**src/rtl/shift_mult_seq.sv**
```systemverilog
// Sequential shift-add multiplier: one multiplier bit per falling clock edge,
// LSB first, with optional two's-complement mode and a held result register.
`timescale 1ns/1ps
module shift_mult_seq #(
  parameter int unsigned WIDTH          = 8,
  parameter bit          SIGNED_SUPPORT = 1'b1
) (
  input  logic               clk,
  input  logic               rst_n,
  input  logic               start,
  input  logic               signed_mode,
  input  logic [WIDTH-1:0]   a,
  input  logic [WIDTH-1:0]   b,
  output logic               busy,
  output logic               done,
  output logic [2*WIDTH-1:0] y
);

  localparam int unsigned PW = 2 * WIDTH;
  localparam int unsigned AW = 2 * WIDTH + 1;
  localparam int unsigned CW = (WIDTH > 1) ? $clog2(WIDTH) : 1;
  localparam logic [CW-1:0] LAST_STEP = CW'(WIDTH - 1);

  typedef enum logic {IDLE, RUN} state_t;

  state_t           state;
  logic [WIDTH-1:0] a_reg;
  logic [WIDTH-1:0] b_reg;
  logic             smode;
  logic [AW-1:0]    acc;
  logic [CW-1:0]    step;

  logic             smode_in_c;
  logic             last_c;
  logic [WIDTH:0]   a_ext_c;
  logic [WIDTH:0]   pp_c;
  logic [WIDTH+1:0] full_c;
  logic [WIDTH:0]   sum_c;
  logic             fill_c;
  logic [AW-1:0]    acc_nxt_c;
  logic             unused_c;

  // Unsigned-only builds ignore the runtime mode input entirely.
  assign smode_in_c = SIGNED_SUPPORT ? signed_mode : 1'b0;

  // Bit 0 of the accumulator is shifted out and never needed again.
  assign unused_c = acc[0];

  // One add-and-shift step; the final signed step subtracts the multiplicand
  // because the multiplier MSB carries negative weight.
  always_comb begin
    last_c  = (step == LAST_STEP);
    a_ext_c = {smode & a_reg[WIDTH-1], a_reg};
    pp_c    = '0;
    if (b_reg[0]) begin
      pp_c = (smode && last_c) ? -a_ext_c : a_ext_c;
    end
    full_c    = {smode & acc[AW-1], acc[AW-1:WIDTH]} + {smode & pp_c[WIDTH], pp_c};
    sum_c     = full_c[WIDTH:0];
    fill_c    = smode ? full_c[WIDTH] : full_c[WIDTH+1];
    acc_nxt_c = {fill_c, sum_c, acc[WIDTH-1:1]};
  end

  // Control FSM and datapath registers, updated on the falling clock edge.
  always_ff @(negedge clk or negedge rst_n) begin
    if (!rst_n) begin
      state <= IDLE;
      busy  <= 1'b0;
      done  <= 1'b0;
      y     <= '0;
      a_reg <= '0;
      b_reg <= '0;
      smode <= 1'b0;
      acc   <= '0;
      step  <= '0;
    end else begin
      done <= 1'b0;
      case (state)
        IDLE: begin
          if (start) begin
            a_reg <= a;
            b_reg <= b;
            smode <= smode_in_c;
            acc   <= '0;
            step  <= '0;
            busy  <= 1'b1;
            state <= RUN;
          end
        end
        RUN: begin
          acc   <= acc_nxt_c;
          b_reg <= b_reg >> 1;
          step  <= step + CW'(1);
          if (last_c) begin
            y     <= acc_nxt_c[PW-1:0];
            done  <= 1'b1;
            busy  <= 1'b0;
            state <= IDLE;
          end
        end
        default: state <= IDLE;
      endcase
    end
  end

endmodule

```
**config.mk**
```make
export PLATFORM = asap7
export DESIGN_NAME = shift_mult_seq
export DESIGN_NICKNAME = d
export VERILOG_FILES = /design/src/rtl/shift_mult_seq.sv
export SDC_FILE = /design/constraint.sdc
export NUM_CORES = 1
export LEC_CHECK = 0
export BUFFER_PORTS_ARGS = -buffer_cell BUFx3_ASAP7_75t_R
export CAP_MARGIN = 20
export CORE_MARGIN = 2.5
export CORE_UTILIZATION = 35
export CORNER = TC
export CTS_CLUSTER_SIZE = 20
export DETAILED_ROUTE_END_ITERATION = 8
export GPL_TIMING_DRIVEN = 0
export SKIP_LAST_GASP = 1
export SLEW_MARGIN = 20
export SYNTH_ARGS = -nofsm -noshare
export SYNTH_HDL_FRONTEND = slang
export SYNTH_SLANG_ARGS = --single-unit
```
**constraint.sdc**
```tcl
# times in ps, capacitances in fF
create_clock -name clk -period 555 [get_ports clk]
set_clock_uncertainty 15 [all_clocks]
set_input_delay 27.75 -clock clk [delete_from_list [all_inputs] [get_ports clk]]
set_output_delay 27.75 -clock clk [all_outputs]
set_load 0.5 [all_outputs]
```
* Word-level counts from Yosys, hierarchy flattened
Cells that the tools add are included.
** Storage, ports and cells
- Bits of input ports :: 20
- Register bits after elaboration :: 56
- Output and inout bits :: 18
- Word-level logic and storage cells :: 40
** Cells by class
- Mux-type cells :: 17
- Bitwise operators :: 4
- Reductions and logical operators :: 4
- Add/sub/neg operators :: 3
- Equality and inequality tests :: 3
** Operators with widths (count)
- $pmux W17 S2 :: 1
- $mux W9 :: 2
- $mux W17 :: 1
- $pmux W8 S2 :: 1
- $add A10 B10 Y10 :: 1
- $neg A9 Y9 :: 1
- $mux W8 :: 1
- $mux W1 :: 7
- $pmux W3 S2 :: 1
- $reduce_and A2 Y1 :: 3
- $pmux W1 S2 :: 2
- $add A3 B1 Y3 const B :: 1
- $and A1 B1 Y1 :: 3
- $eq A3 B3 Y1 const B :: 1
- $mux W3 :: 1
- $ne A2 B1 Y1 const B :: 1
- $ne A2 B2 Y1 const B :: 1
- $logic_and A1 B1 Y1 :: 1
- $not A1 Y1 :: 1

* Longest topological paths before layout
Gate-level depths: netlist (run 1).
- Word-level depth :: 8
- Gate-level depth with buffers :: 13
- Gate-level depth less buffers :: 10

==> impl_results.md, run 1 <==
- Synth area leaders: DFFASRHQNx1 45%, NAND2x1 6.2%, OAI21x1 5.2%, OA21x2 4.8%, XNOR2x2 4.1%
- Crit path max-delay cell type: DFFASRHQNx1
- Final-stage net count: 488
- #FFs+latches synth: 55
- Diode count: 0
- Maximum vdd drop: 3.829 mV
- Vias in the first global route: 3,275
- Global Route Usage Sum: 4.293%
- Post-synth cell types: 38
- Syn Std Cell Area: 46.77 um^2
- M3 wire len: 438 um
- Slew HR: 41.93%
- Sequential fraction of the synthesis area: 44.58%
- Root Driver: BUFx4
- PostCTS Resize Cnt: 0
- Row Count: 42
- Routed length on M2: 370 um
- Final WL: 969 um
- RSZ-0062 raised after global routing: false
- Starting density of the core: 35.86%
- Setup Viol. Count Final: 0
- Cell Area, Placed: 54.73 um^2
- HPWL Detailed: 684.3 um
- Vias/cell: 6.234
- I/O Buffers: 36
- Setup tns final: 0 ps
- Fin. max-slew vios: 0
- Post-CTS Setup Bufs: 0
- Hold path cells: 1
- Clk Latency, worst-skew pair: 82 ps
- Sw Share: 42.12%
- WP data arrival: 838 ps
- Clock power frac: 12.7%
- Placed cell count: 490
- Power Total: 0.8748 mW
- CTS clk-pin slew, worst paths: 15 ps
- Largest net degree at the start of global routing: 56
- Synth warn: 1
- Worst Hold Margin: 38.29 ps
- Max incr delay on CP: 83 ps
- Pre-CTS WS: 48.79 ps
- Remaining antenna violation count: 0
- Die area: 274.2 um^2
- Pre-antenna DRT Iters: 4
- Final Cycle Share: 93.11%
- Kind of critical path: flop to flop
- Fill count: 698
- WP data required: 876 ps
- M4 wire length: 98 um
- LEAKAGE: 37.05 nW
- FMAX: 1.935 GHz
- Sw Pwr: 0.3684 mW
- CP cell instances: OR4x1 -> BUFx6f -> BUFx6f -> OAI21x1 -> OA211x2 -> FAx1 -> OR4x1 -> AO33x2 -> AOI221x1 -> OA31x2 -> XNOR2x1 -> AO211x2
- Total number of vias: 3,435
- DRC Markers: 0
- CTS tree: done
- Finished Core Util: 44.49%
- RD Place Congestion: 0.5376
- Cts hold-fix bufs: 0
- Hold WC Path Type: flop to flop
- Area delta synth->final: 24.06%
- # H-tree levels: 2
- Worst Setup Start Kind: flop
- Die span in y: 16.56 um
- Internal power: 0.5063 mW
- CP top delay family: compound AO/OA/AOI/OAI gates
- Cts bufs inserted: 5
- Post-layout min period: 516.8 ps
- Sink Count: 55
- WP buf/inv: 2
- Setup ws final: 38.24 ps
- Fin cells: 551
- Cell area after layout: 58.03 um^2
- Core area: 130.4 um^2
- Max cap viols: 0
- Hold Vio Cnt, Final: 0
- Worst slew pin tran: 185.8 ps
- Crit end category: flop
- Share of layout cells above drive strength 1: 29.12%
- Gr ovfl total: 0
- Crit. path cell count: 12
- Worst Path Max Fanout: 10
- Reg2Reg Depth: 12
- Avg Inst Size Synth: 0.1480 um^2
- Largest regs: acc x16, y x16
- Power share of the sequential group: 29.5%
- Synth area leader: DFFASRHQNx1
- Io pins: 38
- Pwr Density: 15,070 mW/mm^2
- Yosys top cell area share: 44.58%
- Clock buffer depth: 2
- Die Width: 16.56 um
- Outcome: finished, final reports clean
- Global-route wire length before repair: 1546 um
- 1st-iter DRT viols: 64
- DR WL/cell: 1.759 um
- Logic gate share of total power: 57.8%
- Syn Inst Count: 316
-- path summary, 6_finish.rpt --
path,start,to,slack [ps]
worst max-delay path,step[1]$_DFFE_NN0P_,acc[16]$_DFFE_NN0P_,38
worst min-delay path,b_reg[3]$_DFFE_NN0P_,b_reg[2]$_DFFE_NN0P_,38
worst max register to register,step[1]$_DFFE_NN0P_,acc[16]$_DFFE_NN0P_,38
max in group asynchronous,rst_n,y[14]$_DFFE_NN0P_,239
worst min register to register,b_reg[3]$_DFFE_NN0P_,b_reg[2]$_DFFE_NN0P_,38
min in group asynchronous,rst_n,a_reg[2]$_DFFE_NN0P_,232
-- layout by cell type (no fill, tap or decap), types with 2 or more instances in the layout --
cell          n
OA211x2      11
AOI21x1       9
OR2x2         4
NAND2x1      33
TIEHIx1      55
XNOR2x2      12
NOR2x1       12
AND3x1        9
BUFx6f        3
AND2x2        7
OAI22x1       4
INVx1        89
AO32x1        3
BUFx2        18
BUFx4         5
DFFASRHQNx1  55
MAJx2         4
BUFx3        36
AO21x1       11
OR4x1         4
XOR2x2        2
OA22x2        2
OR3x1        15
OA31x2        2
OAI21x1      21
OA21x2       22
AO221x1       2
NOR3x1        3
-- power groups by stage --
stage	Clock, mW	Combinational, mW	Sequential, mW
floorplan	0.0229	0.431	0.254
global placement	0.0229	0.503	0.260
detailed placement	0.0229	0.506	0.261
CTS	0.112	0.509	0.259
global route	0.123	0.533	0.262
finish	0.111	0.506	0.258
-- area by class of cell --
class | count | area [um^2] | share of cell area (%)
multi-input combinational | 204 | 22.60 | 38.94
sequential | 55 | 20.85 | 35.93
timing repair buffer | 36 | 3.149 | 5.427
clock inverter | 57 | 2.829 | 4.874
tap | 84 | 2.449 | 4.221
tie | 55 | 2.406 | 4.146
buffer | 21 | 1.750 | 3.015
inverter | 34 | 1.487 | 2.563
clock buffer | 5 | 0.5103 | 0.8794
-- routing by layer --
layer,part of all wire [%],global-route usage (%)
M5,6.5,2.603
M3,45,7.509
M4,10,2.403
M6,0,0
M7,0,0
M2,38,8.763
-- cell families after synthesis --
group           after synthesis  share of synthesized area (%)
buf+inv                      56                          7.014
xor+xnor                     15                          5.175
compound gates               95                          24.25
other cells                   1                        0.09352
simple gates                 89                          17.33
flops                        55                          44.58
fa+ha+maj                     5                          1.559
-- cell usage after synthesis --
cell	number
BUFx6f	3
OA211x2	11
FAx1	1
INVx1	35
AO21x2	1
AND2x2	7
OAI22x1	4
OR4x1	4
AOI221x1	1
OA31x2	2
AOI21x1	9
AND3x1	9
XNOR2x2	12
AO33x2	1
XNOR2x1	1
AOI22x1	1
AO221x1	2
XOR2x2	2
NOR3x1	3
AO21x1	11
AO31x2	1
MAJx2	4
AO211x2	1
BUFx2	18
DFFASRHQNx1	55
OAI21x1	21
OA22x2	2
AND5x1	1
OA222x2	1
OR2x2	4
AO32x1	3
OA21x2	22
AND4x1	1
NAND2x1	33
NOR2x1	12
AO221x2	1
OR3x1	15
TIEHIx1	1
Note: power is estimated with default switching activity, not from simulation.
==> run 2: changes to the inputs <==
- CORE_UTILIZATION: 35 -> 24
==> run 2 against run 1 <==
Compared with the run above:
- largest power group unchanged
- critical endpoint unchanged
- power decreased by 0.90%
- clock power decreased by 6%
- combinational power about the same
- routed wire length increased by 3.9%
- core utilization decreased by 13 points
- sequential share of layout area decreased by 0.090 points
- via count decreased by 0.96%
- critical path depth unchanged
==> impl_results.md, run 2 (same netlist as run 1, synthesis figures left out) <==
- Outcome: finished, final reports clean
- LEAKAGE: 36.84 nW (-0.57%)
- Global Route Usage Sum: 3.408% (-0.88 points)
- Worst Path Max Fanout: 10 (unchanged)
- Post-layout min period: 512.7 ps (-4.108 ps)
- WP data arrival: 834 ps (-4 ps)
- Area delta synth->final: 24.38%
- M3 wire len: 452 um (+3.2%)
- DRC Markers: 0 (unchanged)
- Most common cell after layout, fill and taps aside: INVx1
- Core area: 187.4 um^2 (+44%)
- Max cap viols: 0 (unchanged)
- WP data required: 876 ps (about the same)
- FMAX: 1.951 GHz (+0.80%)
- Share of layout cells above drive strength 1: 28.97% (-0.15 points)
- Row Count: 50 (+19%)
- Max incr delay on CP: 83 ps (about the same)
- # H-tree levels: 2 (unchanged)
- Vias in the first global route: 3,363 (+2.7%)
- Setup Viol. Count Final: 0 (unchanged)
- Final-stage net count: 488 (unchanged)
- Power Total: 0.8669 mW (-0.90%)
- DR WL/cell: 1.779 um (+1.2%)
- Io pins: 38 (unchanged)
- Gr ovfl total: 0 (unchanged)
- Final Cycle Share: 92.37% (-0.74 points)
- Hold Vio Cnt, Final: 0 (unchanged)
- Global-route wire length before repair: 1598 um (+3.4%)
- Remaining antenna violation count: 0 (unchanged)
- Routed length on M2: 392 um (+5.9%)
- Starting density of the core: 24.97% (-11 points)
- Pwr Density: 14,900 mW/mm^2 (-1.1%)
- Root Driver: BUFx4
- Cell area after layout: 58.17 um^2 (+0.25%)
- Largest regs: acc x16, y x16
- RSZ-0062 raised after global routing: false
- RD Place Congestion: 0.5474 (+1.8%)
- Pre-antenna DRT Iters: 4 (unchanged)
- Startpoint of the worst hold path: b_reg[6]$_DFFE_NN0P_
- Die area: 359.5 um^2 (+31%)
- Sink Count: 55 (unchanged)
- Clk Latency, worst-skew pair: 78 ps (-3 ps)
- Vias/cell: 6.011 (-3.6%)
- Worst Hold Margin: 38.40 ps (+0.1129 ps)
- Kind of critical path: flop to flop
- CP cell instances: OR4x1 -> BUFx6f -> BUFx6f -> OAI21x1 -> OA211x2 -> FAx1 -> OR4x1 -> AO33x2 -> AOI221x1 -> OA31x2 -> XNOR2x1 -> AO211x2
- Die Width: 18.96 um (+14%)
- I/O Buffers: 36 (unchanged)
- RR Startpoint: step[1]$_DFFE_NN0P_
- Maximum vdd drop: 3.196 mV (-17%)
- Die span in y: 18.96 um (+14%)
- Final WL: 1007 um (+3.9%)
- PostCTS Resize Cnt: 0 (unchanged)
- HPWL Detailed: 752.1 um (+9.9%)
- Post-CTS Setup Bufs: 0 (unchanged)
- M4 wire length: 103 um (+5.1%)
- Most frequent cells in the layout: 89 x INVx1, 55 x DFFASRHQNx1, 55 x TIEHIx1
- Fin. max-slew vios: 0 (unchanged)
- 1st-iter DRT viols: 50 (-22%)
- Setup tns final: 0 ps (unchanged)
- Crit path max-delay cell type: DFFASRHQNx1
- Slew HR: 45.60% (+3.7 points)
- Diode count: 0 (unchanged)
- Total number of vias: 3,402 (-0.96%)
- Largest net degree at the start of global routing: 56 (unchanged)
- Cts bufs inserted: 5 (unchanged)
- Crit end category: flop
- Cell Area, Placed: 55.20 um^2 (+0.85%)
- Worst Setup Start Kind: flop
- Clock buffer depth: 2 (unchanged)
- CTS tree: done
- Crit path from: step[1]$_DFFE_NN0P_
- Hold WC Path Type: flop to flop
- CTS clk-pin slew, worst paths: 13 ps (-2 ps)
- Worst slew pin tran: 174.1 ps (-11.73 ps)
- Cts hold-fix bufs: 0 (unchanged)
-- run 2: path summary, 6_finish.rpt --
check | end | slack, ps | depth (start not counted)
max | acc[16]$_DFFE_NN0P_ | 42 | 12
min | b_reg[5]$_DFFE_NN0P_ | 38 | 1
max reg2reg | acc[16]$_DFFE_NN0P_ | 42 | 12
min reg2reg | b_reg[5]$_DFFE_NN0P_ | 38 | 1
max in group asynchronous | acc[14]$_DFFE_NN0P_ | 242 | 1
min in group asynchronous | y[3]$_DFFE_NN0P_ | 235 | 1
-- run 2: worst max-delay path, delay by kind of cell, from the launching register on --
kind | cells | cell delay, ps
simple gates | 2 | 91
fa+ha+maj | 1 | 30
flops | 1 | 83
buf+inv | 2 | 47
xor+xnor | 1 | 26
compound gates | 6 | 196
-- run 2: layer usage --
layer | part of all wire (%) | track usage, % | vias up
M7 | 0 | 0 | -
M6 | 0 | 0 | 0
M5 | 6.0 | 2.391 | 0
M4 | 10 | 1.815 | 51
M3 | 45 | 5.775 | 183
M2 | 39 | 6.984 | 1856
M1 | - | - | 1312
-- run 2: report_power, final --
part	internal, mW	switching [mW]
logic	0.261	0.244
registers	0.209	0.0492
clock network	0.0346	0.0697
total	0.505	0.362
-- run 2: per-stage QoR --
stage	utilization [%]	worst slack [ps]	instances
finish	31.05	42.35	566
global route	31.05	32.71	566
CTS	31.05	46.24	566
detailed placement	29.46	47.03	506
global placement	29.46	49.40	506
floorplan	-	70.22	370
-- run 2: area by class of cell --
cell class	instances	area, um^2
timing repair buffer	36	3.149
tie	55	2.406
inverter	34	1.487
sequential	55	20.85
buffer	21	1.750
fill	937	129.2
clock inverter	56	2.508
tap	100	2.916
clock buffer	5	0.5103
multi-input combinational	204	22.60
==> run 3: changes to the inputs <==
- BUFFER_PORTS_ARGS: -buffer_cell BUFx3_ASAP7_75t_R -> not set
- DONT_BUFFER_PORTS: not set -> 1
==> run 3 against run 2 <==
Compared with the run above:
- core utilization down 1.5 points
- first-iteration DRC count up 18%
- sequential cell count unchanged
- critical path depth unchanged
- via count down 3.4%
- clock power up 16%
- critical path type unchanged
- worst setup slack better by 6.7 ps
- routed wire length down 0.70%
- design area down 4.8%
- sequential power about the same
- combinational power down 6.3%
- global-route usage about the same
==> impl_results.md, run 3 (same netlist as run 1, synthesis figures left out) <==
- Die area: 359.5 um^2 (unchanged)
- Area delta synth->final: 18.45%
- Worst Setup Start Kind: flop
- Logic gate share of total power: 55.5% (-2.7 points)
- Pre-antenna DRT Iters: 4 (unchanged)
- Internal power: 0.4978 mW (-1.3%)
- Cts bufs inserted: 5 (unchanged)
- Final WL: 1000 um (-0.70%)
- Gr ovfl total: 0 (unchanged)
- Kind of critical path: flop to flop
- M4 wire length: 114 um (+11%)
- Core area: 187.4 um^2 (unchanged)
- Crit path max-delay cell type: DFFASRHQNx1
- R2r setup slk: 49 ps (+7 ps)
- Reg2Reg Depth: 12 (unchanged)
- Die span in y: 18.96 um (unchanged)
- Startpoint of the worst hold path: b_reg[3]$_DFFE_NN0P_
- Final Cycle Share: 91.15% (-1.2 points)
- Sw Pwr: 0.3544 mW (-2.2%)
- Setup Viol. Count Final: 0 (unchanged)
- Vias in the first global route: 3,095 (-8.0%)
- DR top layer: M5
- Global-route wire length before repair: 1545 um (-3.3%)
- Most common cell after layout, fill and taps aside: INVx1
- Max incr delay on CP: 80 ps (-3 ps)
- LEAKAGE: 33.59 nW (-8.8%)
- Vias/cell: 6.188 (+3.0%)
- CP top delay family: compound AO/OA/AOI/OAI gates
- Largest regs: acc x16, y x16
- Hold Vio Cnt, Final: 0 (unchanged)
- Io pins: 38 (unchanged)
- Hold EP: b_reg[2]$_DFFE_NN0P_
- WP data required: 877 ps (about the same)
- Clock buffer depth: 2 (unchanged)
- I/O Buffers: 0 (-100%)
- Diode count: 0 (unchanged)
- RD Place Congestion: 0.5366 (-2.0%)
- Starting density of the core: 24.97% (unchanged)
- Post-layout min period: 505.9 ps (-6.746 ps)
- Row Count: 50 (unchanged)
- CP cell instances: OR4x1 -> BUFx6f -> BUFx6f -> OAI21x1 -> OA211x2 -> FAx1 -> OR4x1 -> AO33x2 -> AOI221x1 -> OA31x2 -> XNOR2x1 -> AO211x2
- Worst Path Max Fanout: 10 (unchanged)
- CTS tree: done
- Setup tns final: 0 ps (unchanged)
- Multi-input logic area: 22.60 um^2 (unchanged)
- 1st-iter DRT viols: 59 (+18%)
- FMAX: 1.977 GHz (+1.3%)
- Clock power frac: 14.2% (+2.2 points)
- Hold path cells: 1 (unchanged)
- Outcome: finished, final reports clean
- DRC Markers: 0 (unchanged)
- WP buf/inv: 2 (unchanged)
- HPWL Detailed: 747.5 um (-0.61%)
- Share of layout cells above drive strength 1: 22.97% (-6.0 points)
- DR WL/cell: 1.883 um (+5.9%)
- Largest net degree at the start of global routing: 56 (unchanged)
- Power share of the sequential group: 30.2% (+0.4 points)
- Die Width: 18.96 um (unchanged)
- Remaining antenna violation count: 0 (unchanged)
- Hold WC Path Type: flop to flop
- Slew HR: 65.29% (+20 points)
- CTS clk-pin slew, worst paths: 13 ps (about the same)
- Crit end category: flop
- WP data arrival: 828 ps (-5 ps)
- Post-CTS Setup Bufs: 0 (unchanged)
- M3 wire len: 420 um (-7.1%)
- Root Driver: BUFx4
- RSZ-0062 raised after global routing: false
- Clk Latency, worst-skew pair: 81 ps (+3 ps)
- Total number of vias: 3,286 (-3.4%)
- Pwr Density: 15,380 mW/mm^2 (+3.2%)
- Global Route Usage Sum: 3.388% (-0.020 points)
- Max cap viols: 0 (unchanged)
- Routed length on M2: 373 um (-4.8%)
- Maximum vdd drop: 3.050 mV (-4.6%)
- Fill count: 912 (-2.7%)
- Finished Core Util: 29.57% (-1.5 points)
- # H-tree levels: 2 (unchanged)
- RR Startpoint: smode$_DFFE_NN0P_
- Cts hold-fix bufs: 0 (unchanged)
- Most frequent cells in the layout: 90 x INVx1, 55 x DFFASRHQNx1, 55 x TIEHIx1
- Sequential Area: 20.85 um^2 (unchanged)
- Sw Share: 41.58% (-0.22 points)
- Sink Count: 55 (unchanged)
- Final-stage net count: 452 (-7.4%)
- Worst slew pin tran: 111.1 ps (-63.01 ps)
- Reg-to-Reg End: acc[16]$_DFFE_NN0P_
- PostCTS Resize Cnt: 0 (unchanged)
- Fin. max-slew vios: 0 (unchanged)
==> run 3: stage by stage <==
stage	cells	setup WS, ps	total power [mW]	instance area [um^2]	hold slack, ps
after global placement	470	48.70	0.7538	52.05	40.34
after detailed placement	470	47.71	0.7590	52.05	41.37
after floorplan	370	70.22	0.7080	49.13	39.12
after global routing	531	34.47	0.8972	55.40	39.33
final	531	49.09	0.8523	55.40	38.87
after CTS	531	49.10	0.8601	55.40	39.66
==> run 3: worst max path at each step <==
stage                      start                    to  slack (ps)  cells after the start
2_1_floorplan              start  a_reg[0]$_DFFE_NN0P_          70                      4
3_3_place_gp               start  a_reg[0]$_DFFE_NN0P_          49                      4
3_5_place_dp               start  a_reg[7]$_DFFE_NN0P_          48                      4
4_1_cts        smode$_DFFE_NN0P_   acc[16]$_DFFE_NN0P_          49                     12
5_1_grt        smode$_DFFE_NN0P_   acc[16]$_DFFE_NN0P_          34                     12
6_report       smode$_DFFE_NN0P_   acc[16]$_DFFE_NN0P_          49                     12
==> run 3: worst reg2reg max path: stages, from the launching register on <==
cell	delay [ps]
DFFASRHQNx1	80
OR4x1	49
BUFx6f	23
BUFx6f	25
OAI21x1	19
OA211x2	35
FAx1	30
OR4x1	42
AO33x2	43
AOI221x1	25
OA31x2	41
XNOR2x1	27
AO211x2	33
==> run 3: final cells by class <==
type / count / area share [%]
flip-flops and latches: 55 / 37.63
clock buffers: 6 / 1.711
multi-input cells: 204 / 40.79
inverters: 34 / 2.684
plain buffers: 21 / 3.158
well taps: 100 / 5.263
clock inverters: 56 / 4.421
tie cells: 55 / 4.342
==> run 3: power groups by stage <==
stage / Sequential [mW] / Combinational [mW] / Clock [mW]
final: 0.258 / 0.473 / 0.121
after floorplan: 0.254 / 0.431 / 0.0229
after global placement: 0.260 / 0.471 / 0.0229
after CTS: 0.258 / 0.478 / 0.124
after global routing: 0.262 / 0.501 / 0.134
after detailed placement: 0.261 / 0.475 / 0.0229
==> run 3: metal layers <==
metal	global-route usage, %	vias up
M7	0	-
M6	0	0
M5	2.832	0
M4	2.029	64
M3	5.358	198
M2	6.799	1783
M1	-	1241
